==> src/rtl/ofdm_phy_pkg.sv <==
// Purpose: shared constants and FSM encoding for the OFDM receive-chain stages.
// Latency: n/a (declarations only).
// Backpressure: n/a.
package ofdm_phy_pkg;

  // Default symbol geometry: 64-point FFT with a 16-sample cyclic prefix.
  localparam int NFFT_DEF  = 64;
  localparam int NCP_DEF   = 16;

  // Sample is {Im[31:16], Re[15:0]}, each 2.14 fixed point.
  localparam int SAMPLE_W  = 32;
  localparam int HALF_W    = SAMPLE_W / 2;

  // Width of the completed-symbol counter.
  localparam int SYM_CNT_W = 16;

  // Position of the cp_remover within the current OFDM block.
  typedef enum logic [1:0] {
    ST_IDLE = 2'd0,
    ST_CP   = 2'd1,
    ST_DATA = 2'd2
  } cp_state_t;

endpackage

==> src/rtl/wb_skid_buf.sv <==
// Purpose: 2-entry valid/ready skid buffer with fall-through when empty.
// Latency: 0 cycles when empty (input appears on pop side combinationally), else FIFO order.
// Backpressure: push_rdy depends only on occupancy (low when both entries hold data).
module wb_skid_buf #(
  parameter int DW = 32
) (
  input  logic          CLK_I,
  input  logic          RST_I,
  input  logic          push_vld,
  output logic          push_rdy,
  input  logic [DW-1:0] push_dat,
  output logic          pop_vld,
  input  logic          pop_rdy,
  output logic [DW-1:0] pop_dat
);

  logic [DW-1:0] mem [2];
  logic          wr_ptr;
  logic          rd_ptr;
  logic [1:0]    count;
  logic          push;
  logic          pop;
  logic          store;
  logic          drop_head;

  // Handshake decode; an empty buffer passes the input straight through so no cycle is lost.
  always_comb begin
    push_rdy  = (count != 2'd2);
    pop_vld   = (count != 2'd0) | push_vld;
    pop_dat   = (count != 2'd0) ? mem[rd_ptr] : push_dat;
    push      = push_vld & push_rdy;
    pop       = pop_vld & pop_rdy;
    // A sample that is consumed in the same cycle it arrives into an empty buffer is never stored.
    store     = push & ~((count == 2'd0) & pop);
    drop_head = pop & (count != 2'd0);
  end

  // Storage, pointers and occupancy; reset discards any held samples.
  always_ff @(posedge CLK_I) begin
    if (RST_I) begin
      wr_ptr <= 1'b0;
      rd_ptr <= 1'b0;
      count  <= 2'd0;
    end else begin
      if (store) begin
        mem[wr_ptr] <= push_dat;
        wr_ptr      <= ~wr_ptr;
      end
      if (drop_head) begin
        rd_ptr <= ~rd_ptr;
      end
      count <= count + {1'b0, store} - {1'b0, drop_head};
    end
  end

endmodule

==> src/rtl/cp_remover.sv <==
// Purpose: strips the cyclic prefix from each NCP+NFFT block and forwards the NFFT useful samples.
// Latency: 1 cycle from accepted input to STB_O when buffer and output register are empty.
// Backpressure: CP samples always acked; useful samples acked while the 2-entry skid buffer has room.
module cp_remover
  import ofdm_phy_pkg::*;
#(
  parameter int NFFT = NFFT_DEF,
  parameter int NCP  = NCP_DEF,
  parameter int DW   = SAMPLE_W
) (
  input  logic                 CLK_I,
  input  logic                 RST_I,
  input  logic [DW-1:0]        DAT_I,
  input  logic                 WE_I,
  input  logic                 STB_I,
  input  logic                 CYC_I,
  output logic                 ACK_O,
  output logic [DW-1:0]        DAT_O,
  output logic                 CYC_O,
  output logic                 STB_O,
  output logic                 WE_O,
  input  logic                 ACK_I,
  output logic [SYM_CNT_W-1:0] SYM_CNT
);

  localparam int            CW        = $clog2(NFFT);
  localparam logic [CW-1:0] CP_LAST   = CW'(NCP - 1);
  localparam logic [CW-1:0] DATA_LAST = CW'(NFFT - 1);
  localparam logic [CW-1:0] CNT_ONE   = CW'(1);
  localparam logic [SYM_CNT_W-1:0] SYM_ONE = SYM_CNT_W'(1);

  cp_state_t             state;
  cp_state_t             state_nxt;
  logic [CW-1:0]         cnt;
  logic [CW-1:0]         cnt_nxt;
  logic [SYM_CNT_W-1:0]  sym_cnt_q;
  logic [SYM_CNT_W-1:0]  sym_nxt;
  logic                  req;
  logic                  ack;
  logic                  it;
  logic                  buf_push_vld;
  logic                  buf_push_rdy;
  logic                  buf_pop_vld;
  logic [DW-1:0]         buf_pop_dat;
  logic                  out_load;

  assign req          = CYC_I & STB_I & WE_I;
  assign buf_push_vld = (state == ST_DATA) & req;
  assign ACK_O        = ack & ~RST_I;
  assign WE_O         = STB_O;
  assign SYM_CNT      = sym_cnt_q;
  // The output register takes a new sample whenever it is empty or its current one is being taken.
  assign out_load     = ~STB_O | ACK_I;

  wb_skid_buf #(
    .DW(DW)
  ) u_skid (
    .CLK_I    (CLK_I),
    .RST_I    (RST_I),
    .push_vld (buf_push_vld),
    .push_rdy (buf_push_rdy),
    .push_dat (DAT_I),
    .pop_vld  (buf_pop_vld),
    .pop_rdy  (out_load),
    .pop_dat  (buf_pop_dat)
  );

  // Next-state, sample counter, symbol counter and input acknowledge.
  always_comb begin
    state_nxt = state;
    cnt_nxt   = cnt;
    sym_nxt   = sym_cnt_q;
    ack       = 1'b0;
    it        = 1'b0;
    case (state)
      ST_IDLE: begin
        if (CYC_I) begin
          state_nxt = ST_CP;
          cnt_nxt   = '0;
          sym_nxt   = '0;
        end
      end
      ST_CP: begin
        // Prefix samples are discarded, so they never wait on the buffer.
        ack = 1'b1;
        it  = req;
        if (!CYC_I) begin
          state_nxt = ST_IDLE;
          cnt_nxt   = '0;
        end else if (it) begin
          if (cnt == CP_LAST) begin
            state_nxt = ST_DATA;
            cnt_nxt   = '0;
          end else begin
            cnt_nxt = cnt + CNT_ONE;
          end
        end
      end
      ST_DATA: begin
        ack = buf_push_rdy;
        it  = req & buf_push_rdy;
        if (!CYC_I) begin
          state_nxt = ST_IDLE;
          cnt_nxt   = '0;
        end else if (it) begin
          if (cnt == DATA_LAST) begin
            state_nxt = ST_CP;
            cnt_nxt   = '0;
            sym_nxt   = sym_cnt_q + SYM_ONE;
          end else begin
            cnt_nxt = cnt + CNT_ONE;
          end
        end
      end
      default: begin
        state_nxt = ST_IDLE;
        cnt_nxt   = '0;
      end
    endcase
  end

  // FSM, sample counter and symbol counter registers.
  always_ff @(posedge CLK_I) begin
    if (RST_I) begin
      state     <= ST_IDLE;
      cnt       <= '0;
      sym_cnt_q <= '0;
    end else begin
      state     <= state_nxt;
      cnt       <= cnt_nxt;
      sym_cnt_q <= sym_nxt;
    end
  end

  // Output register and frame flag; DAT_O holds while a stalled sample waits for ACK_I.
  // CYC_O drops once the upstream frame has ended and the last sample has been handed over;
  // with CYC_I low the FSM is already heading to IDLE and no new sample can enter the buffer.
  always_ff @(posedge CLK_I) begin
    if (RST_I) begin
      STB_O <= 1'b0;
      DAT_O <= '0;
      CYC_O <= 1'b0;
    end else begin
      if (out_load) begin
        STB_O <= buf_pop_vld;
        if (buf_pop_vld) begin
          DAT_O <= buf_pop_dat;
        end
      end
      if (out_load & buf_pop_vld) begin
        CYC_O <= 1'b1;
      end else if (!CYC_I && out_load && !buf_pop_vld) begin
        CYC_O <= 1'b0;
      end
    end
  end

endmodule

==> config.mk <==
export PLATFORM = ihp-sg13g2
export DESIGN_NAME = cp_remover
export DESIGN_NICKNAME = d
export VERILOG_FILES = /design/src/rtl/ofdm_phy_pkg.sv /design/src/rtl/wb_skid_buf.sv /design/src/rtl/cp_remover.sv
export SDC_FILE = /design/constraint.sdc
export NUM_CORES = 1
export LEC_CHECK = 0
export ABC_AREA = 1
export BUFFER_PORTS_ARGS = -buffer_cell sg13g2_buf_1
export CAP_MARGIN = 20
export CELL_PAD_IN_SITES_DETAIL_PLACEMENT = 2
export CELL_PAD_IN_SITES_GLOBAL_PLACEMENT = 2
export CORE_MARGIN = 20
export CORE_UTILIZATION = 37
export CTS_CLUSTER_SIZE = 4
export DETAILED_ROUTE_END_ITERATION = 10
export GPL_TIMING_DRIVEN = 0
export HOLD_SLACK_MARGIN = 0.1
export PLACE_DENSITY_LB_ADDON = 0.08
export SYNTH_ARGS = -nofsm -noshare
export SYNTH_HDL_FRONTEND = slang
export SYNTH_SLANG_ARGS = --single-unit
==> constraint.sdc <==
create_clock -name CLK_I -period 1.4 [get_ports CLK_I]
set_input_delay 0.28 -clock CLK_I [delete_from_list [all_inputs] [get_ports CLK_I]]
set_output_delay 0.28 -clock CLK_I [all_outputs]
set_load 0.05 [all_outputs]
==> results of run 1 <==
## cell usage in the layout, fill, tap and decap left out, types with 16 or more instances in the layout
master,synthesis,final
buf_1,25,145
buf_2,15,21
o21ai_1,125,125
dfrbpq_1,127,120
nor3_1,23,23
tiehi,1,127
nand2_1,102,93
buf_4,3,16
nor2_1,75,68
buf_16,0,20
a21oi_1,93,89
buf_8,0,53
inv_1,88,82
## layout make-up
type,instances,area (um^2)
fill,1853,13700
sequential,127,6234
multi-input combinational,459,4064
timing repair buffer,180,1916
clock buffer,49,1504
tie,127,921.7
inverter,90,506.2
buffer,41,457.2
clock inverter,1,5.443
## metal layers
layer	routed length (um)	share of wire, %	up-vias	track usage [%]
Metal1	-	-	3027	-
Metal2	17840	56	2787	23.68
Metal3	13110	41	93	13.71
Metal4	731	2.3	4	0.05918
Metal5	8	0.025	-	0
## logic make-up (layout without fill, tap and decap cells)
logic type | Yosys count | after routing | synth area share, %
AOI/OAI and AO/OA | 219 | 219 | 18.00
buffers and inverters | 133 | 361 | 7.729
DFF | 127 | 127 | 56.27
muxes | 7 | 7 | 1.149
other | 1 | 127 | 0.06564
and+or+nand+nor | 233 | 233 | 16.79
## flip-flops by register name (all words and copies together) (netlist names), named ones only
name and count:
CYC_O 1, DAT_O 32, STB_O 1, SYM_CNT 16, cnt 6, state 2
u_skid.count 2, u_skid.mem 64, u_skid.rd_ptr 1, u_skid.wr_ptr 1
## worst max-delay path by stage
stage / from / end
after detailed placement: CYC_I / u_skid.mem[0][18]
after floorplan: SYM_CNT[0] / SYM_CNT[15]
final: CYC_I / SYM_CNT[15]
after global routing: SYM_CNT[3] / SYM_CNT[15]
after CTS: STB_O / u_skid.mem[1][1]
after global placement: CYC_I / u_skid.mem[0][23]
## critical path: cells and delay by family
family                 cells  cell delay [ns]
AND/OR/NAND/NOR           10             1.26
buffers and inverters      1             0.12
## power by group through the flow
stage	Clock [mW]	Sequential, mW	Combinational [mW]
floorplan	0	5.06	0.274
global placement	0	5.02	0.449
detailed placement	0	5.02	0.488
CTS	4.80	4.99	0.565
global route	5.00	4.99	0.735
finish	4.78	4.99	0.668
## what timing repair did
action / in CTS / in global routing
setup buffers: 19 / 17
hold endpoints to repair: 16 / 0
endpoints found under the setup margin: 103 / 99
pin swaps: 6 / 17
gates resized for setup: 65 / 73
hold buffers: 15 / 0
## per-stage QoR
step                area, um^2  hold WS, ns
floorplan                11970       0.2603
global placement         12610       0.2740
detailed placement       12910       0.2832
CTS                      15060       0.1022
global route             15610       0.1083
finish                   15610       0.1110
==> flow_summary.toml, run 1 <==
[setup_path]
arrival_ns = 1.66
cp_slowest_cell = "nand3_1"
reg2reg_from = "state[1]"
cp-end-kind = "flip-flop"
crit_chain = "buf_1, nand3_1, nor2_2, nand2_2, nand2_2, nand4_1, nor3_2, nand3_1, nand2_1, nand2_2, nor2b_2"
r2r-end = "DAT_O[14]"
cpPeakStageDelay_ns = 0.30
path_class = "input pin to flip-flop"
cp_common_cell = "nand2_2"
required_ns = 1.65
cp_max_fo = 5
r2r_setup_slack_ns = 0
cp-start-kind = "input pin"
r2r_cells = 10

[logic_synthesis]
synth_area_um2 = 11060
yosys_warnings = 1
netlist.area_leader.share_pct = 56.27
synth_area_per_cell_um2 = 15.36
ys_seq_elements = 127
synth_cell_types = 24
yosysMostFrequentCell = "dfrbpq_1"
synthTopCellsByArea = "dfrbpq_1 56%, o21ai_1 10%, a21oi_1 7.6%, nand2_1 6.7%, nor2_1 4.9%"
synth_commonest_cells = "127 x dfrbpq_1, 125 x o21ai_1, 102 x nand2_1"
yosysTopAreaCell = "dfrbpq_1"
syn_inst = 720
synthFlopType = "dfrbpq_1"
ys_seq_area_share_pct = 56.27

[floorplanning]
taps = 0
coreArea_um2 = 29310
rows = 45
start_util_pct = 37.72
die-area_um2 = 45310
die-width_um = 212.9
pin_count = 90
die_h_um = 212.9

[timing]
max_slew_margin_pct = 87.55
slew_viol_final = 0
rsz0062_at_grt = "yes"
post-route-min-period_ns = 1.409
fin_worst_skew_ns = 0.006076
worstMarginPinSlew_ns = 0.3122
drv_fanout = 1
period_share_pct = 100.7
finalSetupTns_ns = -0.01328
hold_viol_final = 0
finalSetupViolations = 2
setup_slack_ns = -0.009425
fmax_ghz = 0.7095

[pwr]
p_int_mw = 8.588
leakagePower_nw = 937.6
vdd.ir_drop.worst_mv = 13.46
combinationalPowerShare_pct = 6.4
seq_power_share_pct = 47.8
clkPwrFrac_pct = 45.8
power.switching_mw = 1.844
power_switching_share_pct = 17.67
power.density_nw_per_um2 = 668.4
p_total_mw = 10.43

[placement]
place_inst = 976
place_hpwl_um = 22860
port_buffers = 88
gp_congestion = 0.5113
pre_cts_ws_ns = -0.6984

[clock_network]
htreeDepth = 5
clk_latency_ns = 0.37
clockBufferDepth = 3
root_buffer = "buf_8"
cts_tree = "built"
clk_pin_slew_ns = 0.03
numCtsBuffers = 49
clock-sinks = 127

[drt]
drt_iter0_drc = 173
route.vias.total = 5911
drt-wirelength-per-cell_um = 29.50
ant_nets = 0
wl_um = 31690
drtPass1Iterations = 4
remaining_drc_errors = 0
via_per_inst = 5.504

[layout]
stdcell_count = 1074
nets = 1113
post-route-util_pct = 53.25
drive_gt1_share_pct = 14.99
syn_to_final_growth_pct = 41.17
diodes = 0

[grt]
grt_pass1_vias = 6429
grt_first_pass_wirelength_um = 46510
grt_overflow = 0
grt.total_usage_pct = 9.074
grt_max_degree = 17
grt_antenna_before_repair = 0

[hold_path]
holdPathStages = 3
whs_endpoint = "u_skid.mem[0][15]"
hp-class = "input pin to flip-flop"
hold_start = "DAT_I[15]"

[outcome]
failed_checks = "max-fanout violations, negative setup slack"
status = "finished with violations"

[run]
cap_violations = 0
Note: power is estimated with default switching activity, not from simulation.
==> inputs of run 2 (changes only) <==
Settings changed: CELL_PAD_IN_SITES_DETAIL_PLACEMENT 2 to 0.
==> run 2 against run 1 <==
  * Critical path type is now flip-flop to output pin
  * Combinational power fell by 18%
  * Utilization shrank 1.2 points
  * Die area unchanged
  * Wire length decreased by 20%
  * Sequential share of layout area up 0.90 points
  * Flip-flop and latch count unchanged
  * Largest power group unchanged
  * Clock power hardly changed
  * The run ends with max-fanout violations unresolved
  * Worst setup slack better by 0.096 ns
  * Design area down 2.2%
  * Register-to-register slack improved by 0.10 ns
  * Fmax grew 7.3%
  * Critical path depth is 5 lower
==> flow_summary.toml, run 2 (synthesis gave the netlist of run 1 again) <==
[run]
cap_violations = 0

[layout]
syn_to_final_growth_pct = 38.10
largest_reg_flops = 64
post-route-util_pct = 52.10
largest-register = "u_skid.mem"
final_common_cell = "buf_1"
num-fill-cells = 1679
final_cell_mix = "145 x buf_1, 127 x tiehi, 125 x o21ai_1"
diodes = 0
drive_gt1_share_pct = 12.82
nets = 1108

[grt]
grt_pass1_vias = 5890
grt_max_degree = 17
grt_overflow = 0
grt.total_usage_pct = 7.548
grt_antenna_before_repair = 0
grt_first_pass_wirelength_um = 38870

[timing]
hold_viol_final = 0
fin_worst_skew_ns = 0.005159
fmax_ghz = 0.7614
finalSetupViolations = 0
worstMarginPinSlew_ns = 0.2401
rsz0062_at_grt = "yes"
post-route-min-period_ns = 1.313
drv_fanout = 1
period_share_pct = 93.81
slew_viol_final = 0
max_slew_margin_pct = 90.42

[pwr]
power_switching_share_pct = 16.96
combinationalPowerShare_pct = 5.3
p_int_mw = 8.536
leakagePower_nw = 969.7
p_total_mw = 10.28
clkPwrFrac_pct = 46.2
seq_power_share_pct = 48.5
power.density_nw_per_um2 = 673.3
vdd.ir_drop.worst_mv = 8.148
power.switching_mw = 1.744

[hold_path]
hp-class = "input pin to flip-flop"

[floorplanning]
die-width_um = 212.9
die_h_um = 212.9
die-area_um2 = 45310
taps = 0
start_util_pct = 37.72
rows = 45
coreArea_um2 = 29310
pin_count = 90

[drt]
via_per_inst = 5.229
drtPass1Iterations = 4
remaining_drc_errors = 0
drt_iter0_drc = 205
route.vias.total = 5590
drt-wirelength-per-cell_um = 23.62
wl_um = 25250
ant_nets = 0

[clock_network]
clk_pin_slew_ns = 0.02
htreeDepth = 5
clock-sinks = 127
root_buffer = "buf_8"
numCtsBuffers = 49
clockBufferDepth = 3
clk_latency_ns = 0.37
cts_tree = "built"

[setup_path]
cp_max_fo = 5
r2r_setup_slack_ns = 0.10
crit_chain = "inv_1, nand2_2, inv_1, nand2_1, a21oi_2, buf_8"
cp-end-kind = "output pin"
cpPeakStageDelay_ns = 0.20
path_class = "flip-flop to output pin"
cp_slowest_cell = "dfrbpq_2"
required_ns = 1.12
cp_common_cell = "inv_1"
arrival_ns = 1.03
cp-start-kind = "flip-flop"

[outcome]
status = "finished with violations"
failed_checks = "max-fanout violations"

[placement]
place_hpwl_um = 19130
gp_congestion = 0.5113
port_buffers = 88
==> run 2: critical path: cells and delay by family, from the launching register on <==
family	cells	cell delay, ns
simple gates	2	0.16
buf+inv	3	0.22
compound gates	1	0.09
flops	1	0.20
==> run 2: worst paths after layout <==
kind / from / to / depth (start not counted)
max reg2reg: cnt[2] / SYM_CNT[15] / 10
min: DAT_I[28] / u_skid.mem[0][28] / 3
max: state[0] / ACK_O / 6
min reg2reg: u_skid.rd_ptr / flip-flop / 1
==> run 2: area by class of cell <==
cell class	count	area [um^2]	area share [%]
multi-input combinational	459	4021	26.33
tie	127	921.7	6.036
timing repair buffer	173	1684	11.03
sequential	127	6236	40.84
clock buffer	49	1504	9.850
clock inverter	1	5.443	0.03565
buffer	43	397.4	2.602
inverter	90	500.8	3.279
==> run 2: power groups by stage <==
stage / Sequential [mW] / Combinational [mW] / Clock [mW]
6_report: 4.99 / 0.548 / 4.75
5_1_grt: 4.99 / 0.614 / 5.00
4_1_cts: 4.98 / 0.522 / 4.81
3_5_place_dp: 5.02 / 0.467 / 0
3_3_place_gp: 5.02 / 0.449 / 0
2_1_floorplan: 5.06 / 0.274 / 0
==> run 2: routing by layer <==
metal   up-vias  wire, um  global-route usage [%]
Metal1     3016         -                       -
Metal2     2494     12750                   17.33
Metal4        0       437                 0.08877
Metal3       80     12060                   13.20
Metal5        -         0                       0
==> run 2: metrics by stage <==
stage               setup slack [ns]  cell area (um^2)  instances  hold WS (ns)  setup TNS (ns)
finish                       0.08663             15270       1069        0.1182               0
detailed placement           -0.6235             12910        976        0.2793          -45.58
global placement             -0.2061             12610        934        0.2740          -16.02
global route                -0.04241             15270       1069        0.1117        -0.08034
floorplan                    0.08292             11970        846        0.2603               0
CTS                         0.001089             14910       1050        0.1008               0
==> run 2: what timing repair did <==
| item | 4_1_cts | 5_1_grt |
|---|---|---|
| setup buffers | 3 | 19 |
| resized for setup | 39 | 48 |
| pin swaps | 1 | 17 |
| endpoints found under the hold margin | 25 | 0 |
| endpoints found under the setup margin | 96 | 99 |
| hold buffers | 21 | 0 |
| cloned | 0 | 0 |
==> inputs of run 3 (changes only) <==
Settings changed: CORE_MARGIN 20 to default.
==> run 3 against run 2 <==
  * Clock-buffer cell count stayed put
  * Clock skew is 0.0018 ns lower
  * The flow still finishes with violations (max-fanout violations)
  * Total power is 0.16% higher
  * Critical path depth stayed put
  * Sequential power hardly changed
  * Utilization is 0.12 points lower
  * Design area is 0.23% lower
  * Critical path type unchanged
  * Sequential share of layout area hardly changed
==> flow_summary.toml, run 3 (synthesis gave the netlist of run 1 again) <==
[outcome]
status = "finished with violations"
failed_checks = "max-fanout violations"

[drt]
drtPass1Iterations = 4
remaining_drc_errors = 0
drt-wirelength-per-cell_um = 23.83
wl_um = 25240
wl_metal3_um = 12010
route.vias.total = 5562
via_per_inst = 5.252
ant_nets = 0
drt_iter0_drc = 205
wl_metal2_um = 12820
routed-wl-metal4_um = 417
dr.max_layer_used = "Metal4"

[pwr]
p_int_mw = 8.545
power_switching_share_pct = 17.01
power.density_nw_per_um2 = 675.9
clkPwrFrac_pct = 46.1
leakagePower_nw = 956.4
seq_power_share_pct = 48.4
combinationalPowerShare_pct = 5.5
vdd.ir_drop.worst_mv = 15.58
power.switching_mw = 1.752

[setup_path]
required_ns = 1.12
cp-start-kind = "flip-flop"
cp-end-kind = "output pin"
cpPeakStageDelay_ns = 0.20
cp_common_cell = "nand2_2"
path_class = "flip-flop to output pin"
cp_max_fo = 5
cp_slowest_cell = "dfrbpq_2"
arrival_ns = 1.05
crit_chain = "inv_1, nand2_2, inv_2, nand2_2, a21oi_2, buf_8"

[timing]
max_slew_margin_pct = 89.95
hold_viol_final = 0
finalSetupViolations = 0
worstMarginPinSlew_ns = 0.2520
period_share_pct = 95.09
holdWs_ns = 0.1106
drv_fanout = 1
fmax_ghz = 0.7511
fin_worst_skew_ns = 0.003384
slew_viol_final = 0
finalSetupTns_ns = 0
post-route-min-period_ns = 1.331

[layout]
post-route-util_pct = 51.98
largest-register = "u_skid.mem"
regArea_um2 = 6227
final_common_cell = "buf_1"
drive_gt1_share_pct = 12.94
nets = 1098
final_cell_mix = "133 x buf_1, 127 x tiehi, 125 x o21ai_1"
largest_reg_flops = 64
multi_input_area_um2 = 4039
num-fill-cells = 1764
stdcell_count = 1059
diodes = 0
syn_to_final_growth_pct = 37.79

[floorplanning]
taps = 0
rows = 45
pin_count = 90
coreArea_um2 = 29310
start_util_pct = 37.72
die-area_um2 = 43210
die_h_um = 207.9
die-width_um = 207.9

[clock_network]
clk_pin_slew_ns = 0.02
clockBufferDepth = 3
numCtsBuffers = 49
clk_latency_ns = 0.37
clock-sinks = 127
cts_tree = "built"
root_buffer = "buf_8"
htreeDepth = 5

[placement]
place_hpwl_um = 19120
place_inst = 976
port_buffers = 88
gp_congestion = 0.4930

[hold_path]
hp-class = "input pin to flip-flop"

[grt]
grt_first_pass_wirelength_um = 39080
grt_max_degree = 17
grt.total_usage_pct = 7.944
grt_antenna_before_repair = 0
grt_overflow = 0
grt_pass1_vias = 6049

[run]
cap_violations = 0
## run 3: cell count changes in the layout (fill, tap and decap cells not counted), sizes merged
| cell | previous run | this run |
|---|---|---|
| buf | 244 | 233 |
| dlygate4sd3 | 21 | 22 |
## run 3: through the flow
step	cell area [um^2]	total power, mW	worst slack, ns
2_1_floorplan	11970	5.339	0.08292
3_3_place_gp	12610	5.465	-0.2104
3_5_place_dp	12910	5.487	-0.6485
4_1_cts	14930	10.30	0.003665
5_1_grt	15240	10.62	-0.02576
6_report	15240	10.30	0.06868
## run 3: layer usage
layer | vias up | track usage, %
Metal5 | - | 0
Metal4 | 0 | 0.1130
Metal1 | 2998 | -
Metal3 | 61 | 13.98
Metal2 | 2503 | 18.04
## run 3: repair_timing
item / CTS / global route
setup buffers: 4 / 7
endpoints found under the setup margin: 95 / 95
hold buffers: 21 / 1
endpoints found under the hold margin: 25 / 1
pin swaps: 1 / 14
resized for setup: 41 / 48
## run 3: final timing paths
kind	slack [ns]	depth (start not counted)	to	startpoint
worst min-delay path	0.11	3	u_skid.mem[0][28]	DAT_I[28]
worst max register to register	0.09	10	SYM_CNT[15]	cnt[0]
worst max-delay path	0.07	6	ACK_O	state[0]
worst min register to register	0.29	2	u_skid.mem[1][14]	u_skid.mem[1][14]
## run 3: final cells by class
| type | count | share of cell area, % |
|---|---|---|
| Timing Repair Buffer | 163 | 10.86 |
| Buffer | 43 | 2.513 |
| Sequential cell | 127 | 40.87 |
| Multi-Input combinational cell | 459 | 26.51 |
| Clock buffer | 49 | 9.873 |
| Clock inverter | 1 | 0.03573 |
| Tie cell | 127 | 6.050 |
| Inverter | 90 | 3.287 |
## run 3: power by group through the flow
stage,clock network [mW],registers [mW],logic [mW]
after floorplan,0,5.06,0.274
after global placement,0,5.02,0.449
after detailed placement,0,5.02,0.467
after CTS,4.80,4.98,0.525
after global routing,5.01,4.99,0.626
final,4.75,4.98,0.564
## run 3: worst max-delay path: cells and delay by family (launching register included)
| kind | cells | cell delay (ns) |
|---|---|---|
| AO/OA/AOI/OAI | 1 | 0.10 |
| flip-flops | 1 | 0.20 |
| AND/OR/NAND/NOR | 2 | 0.16 |
| buffers and inverters | 3 | 0.22 |
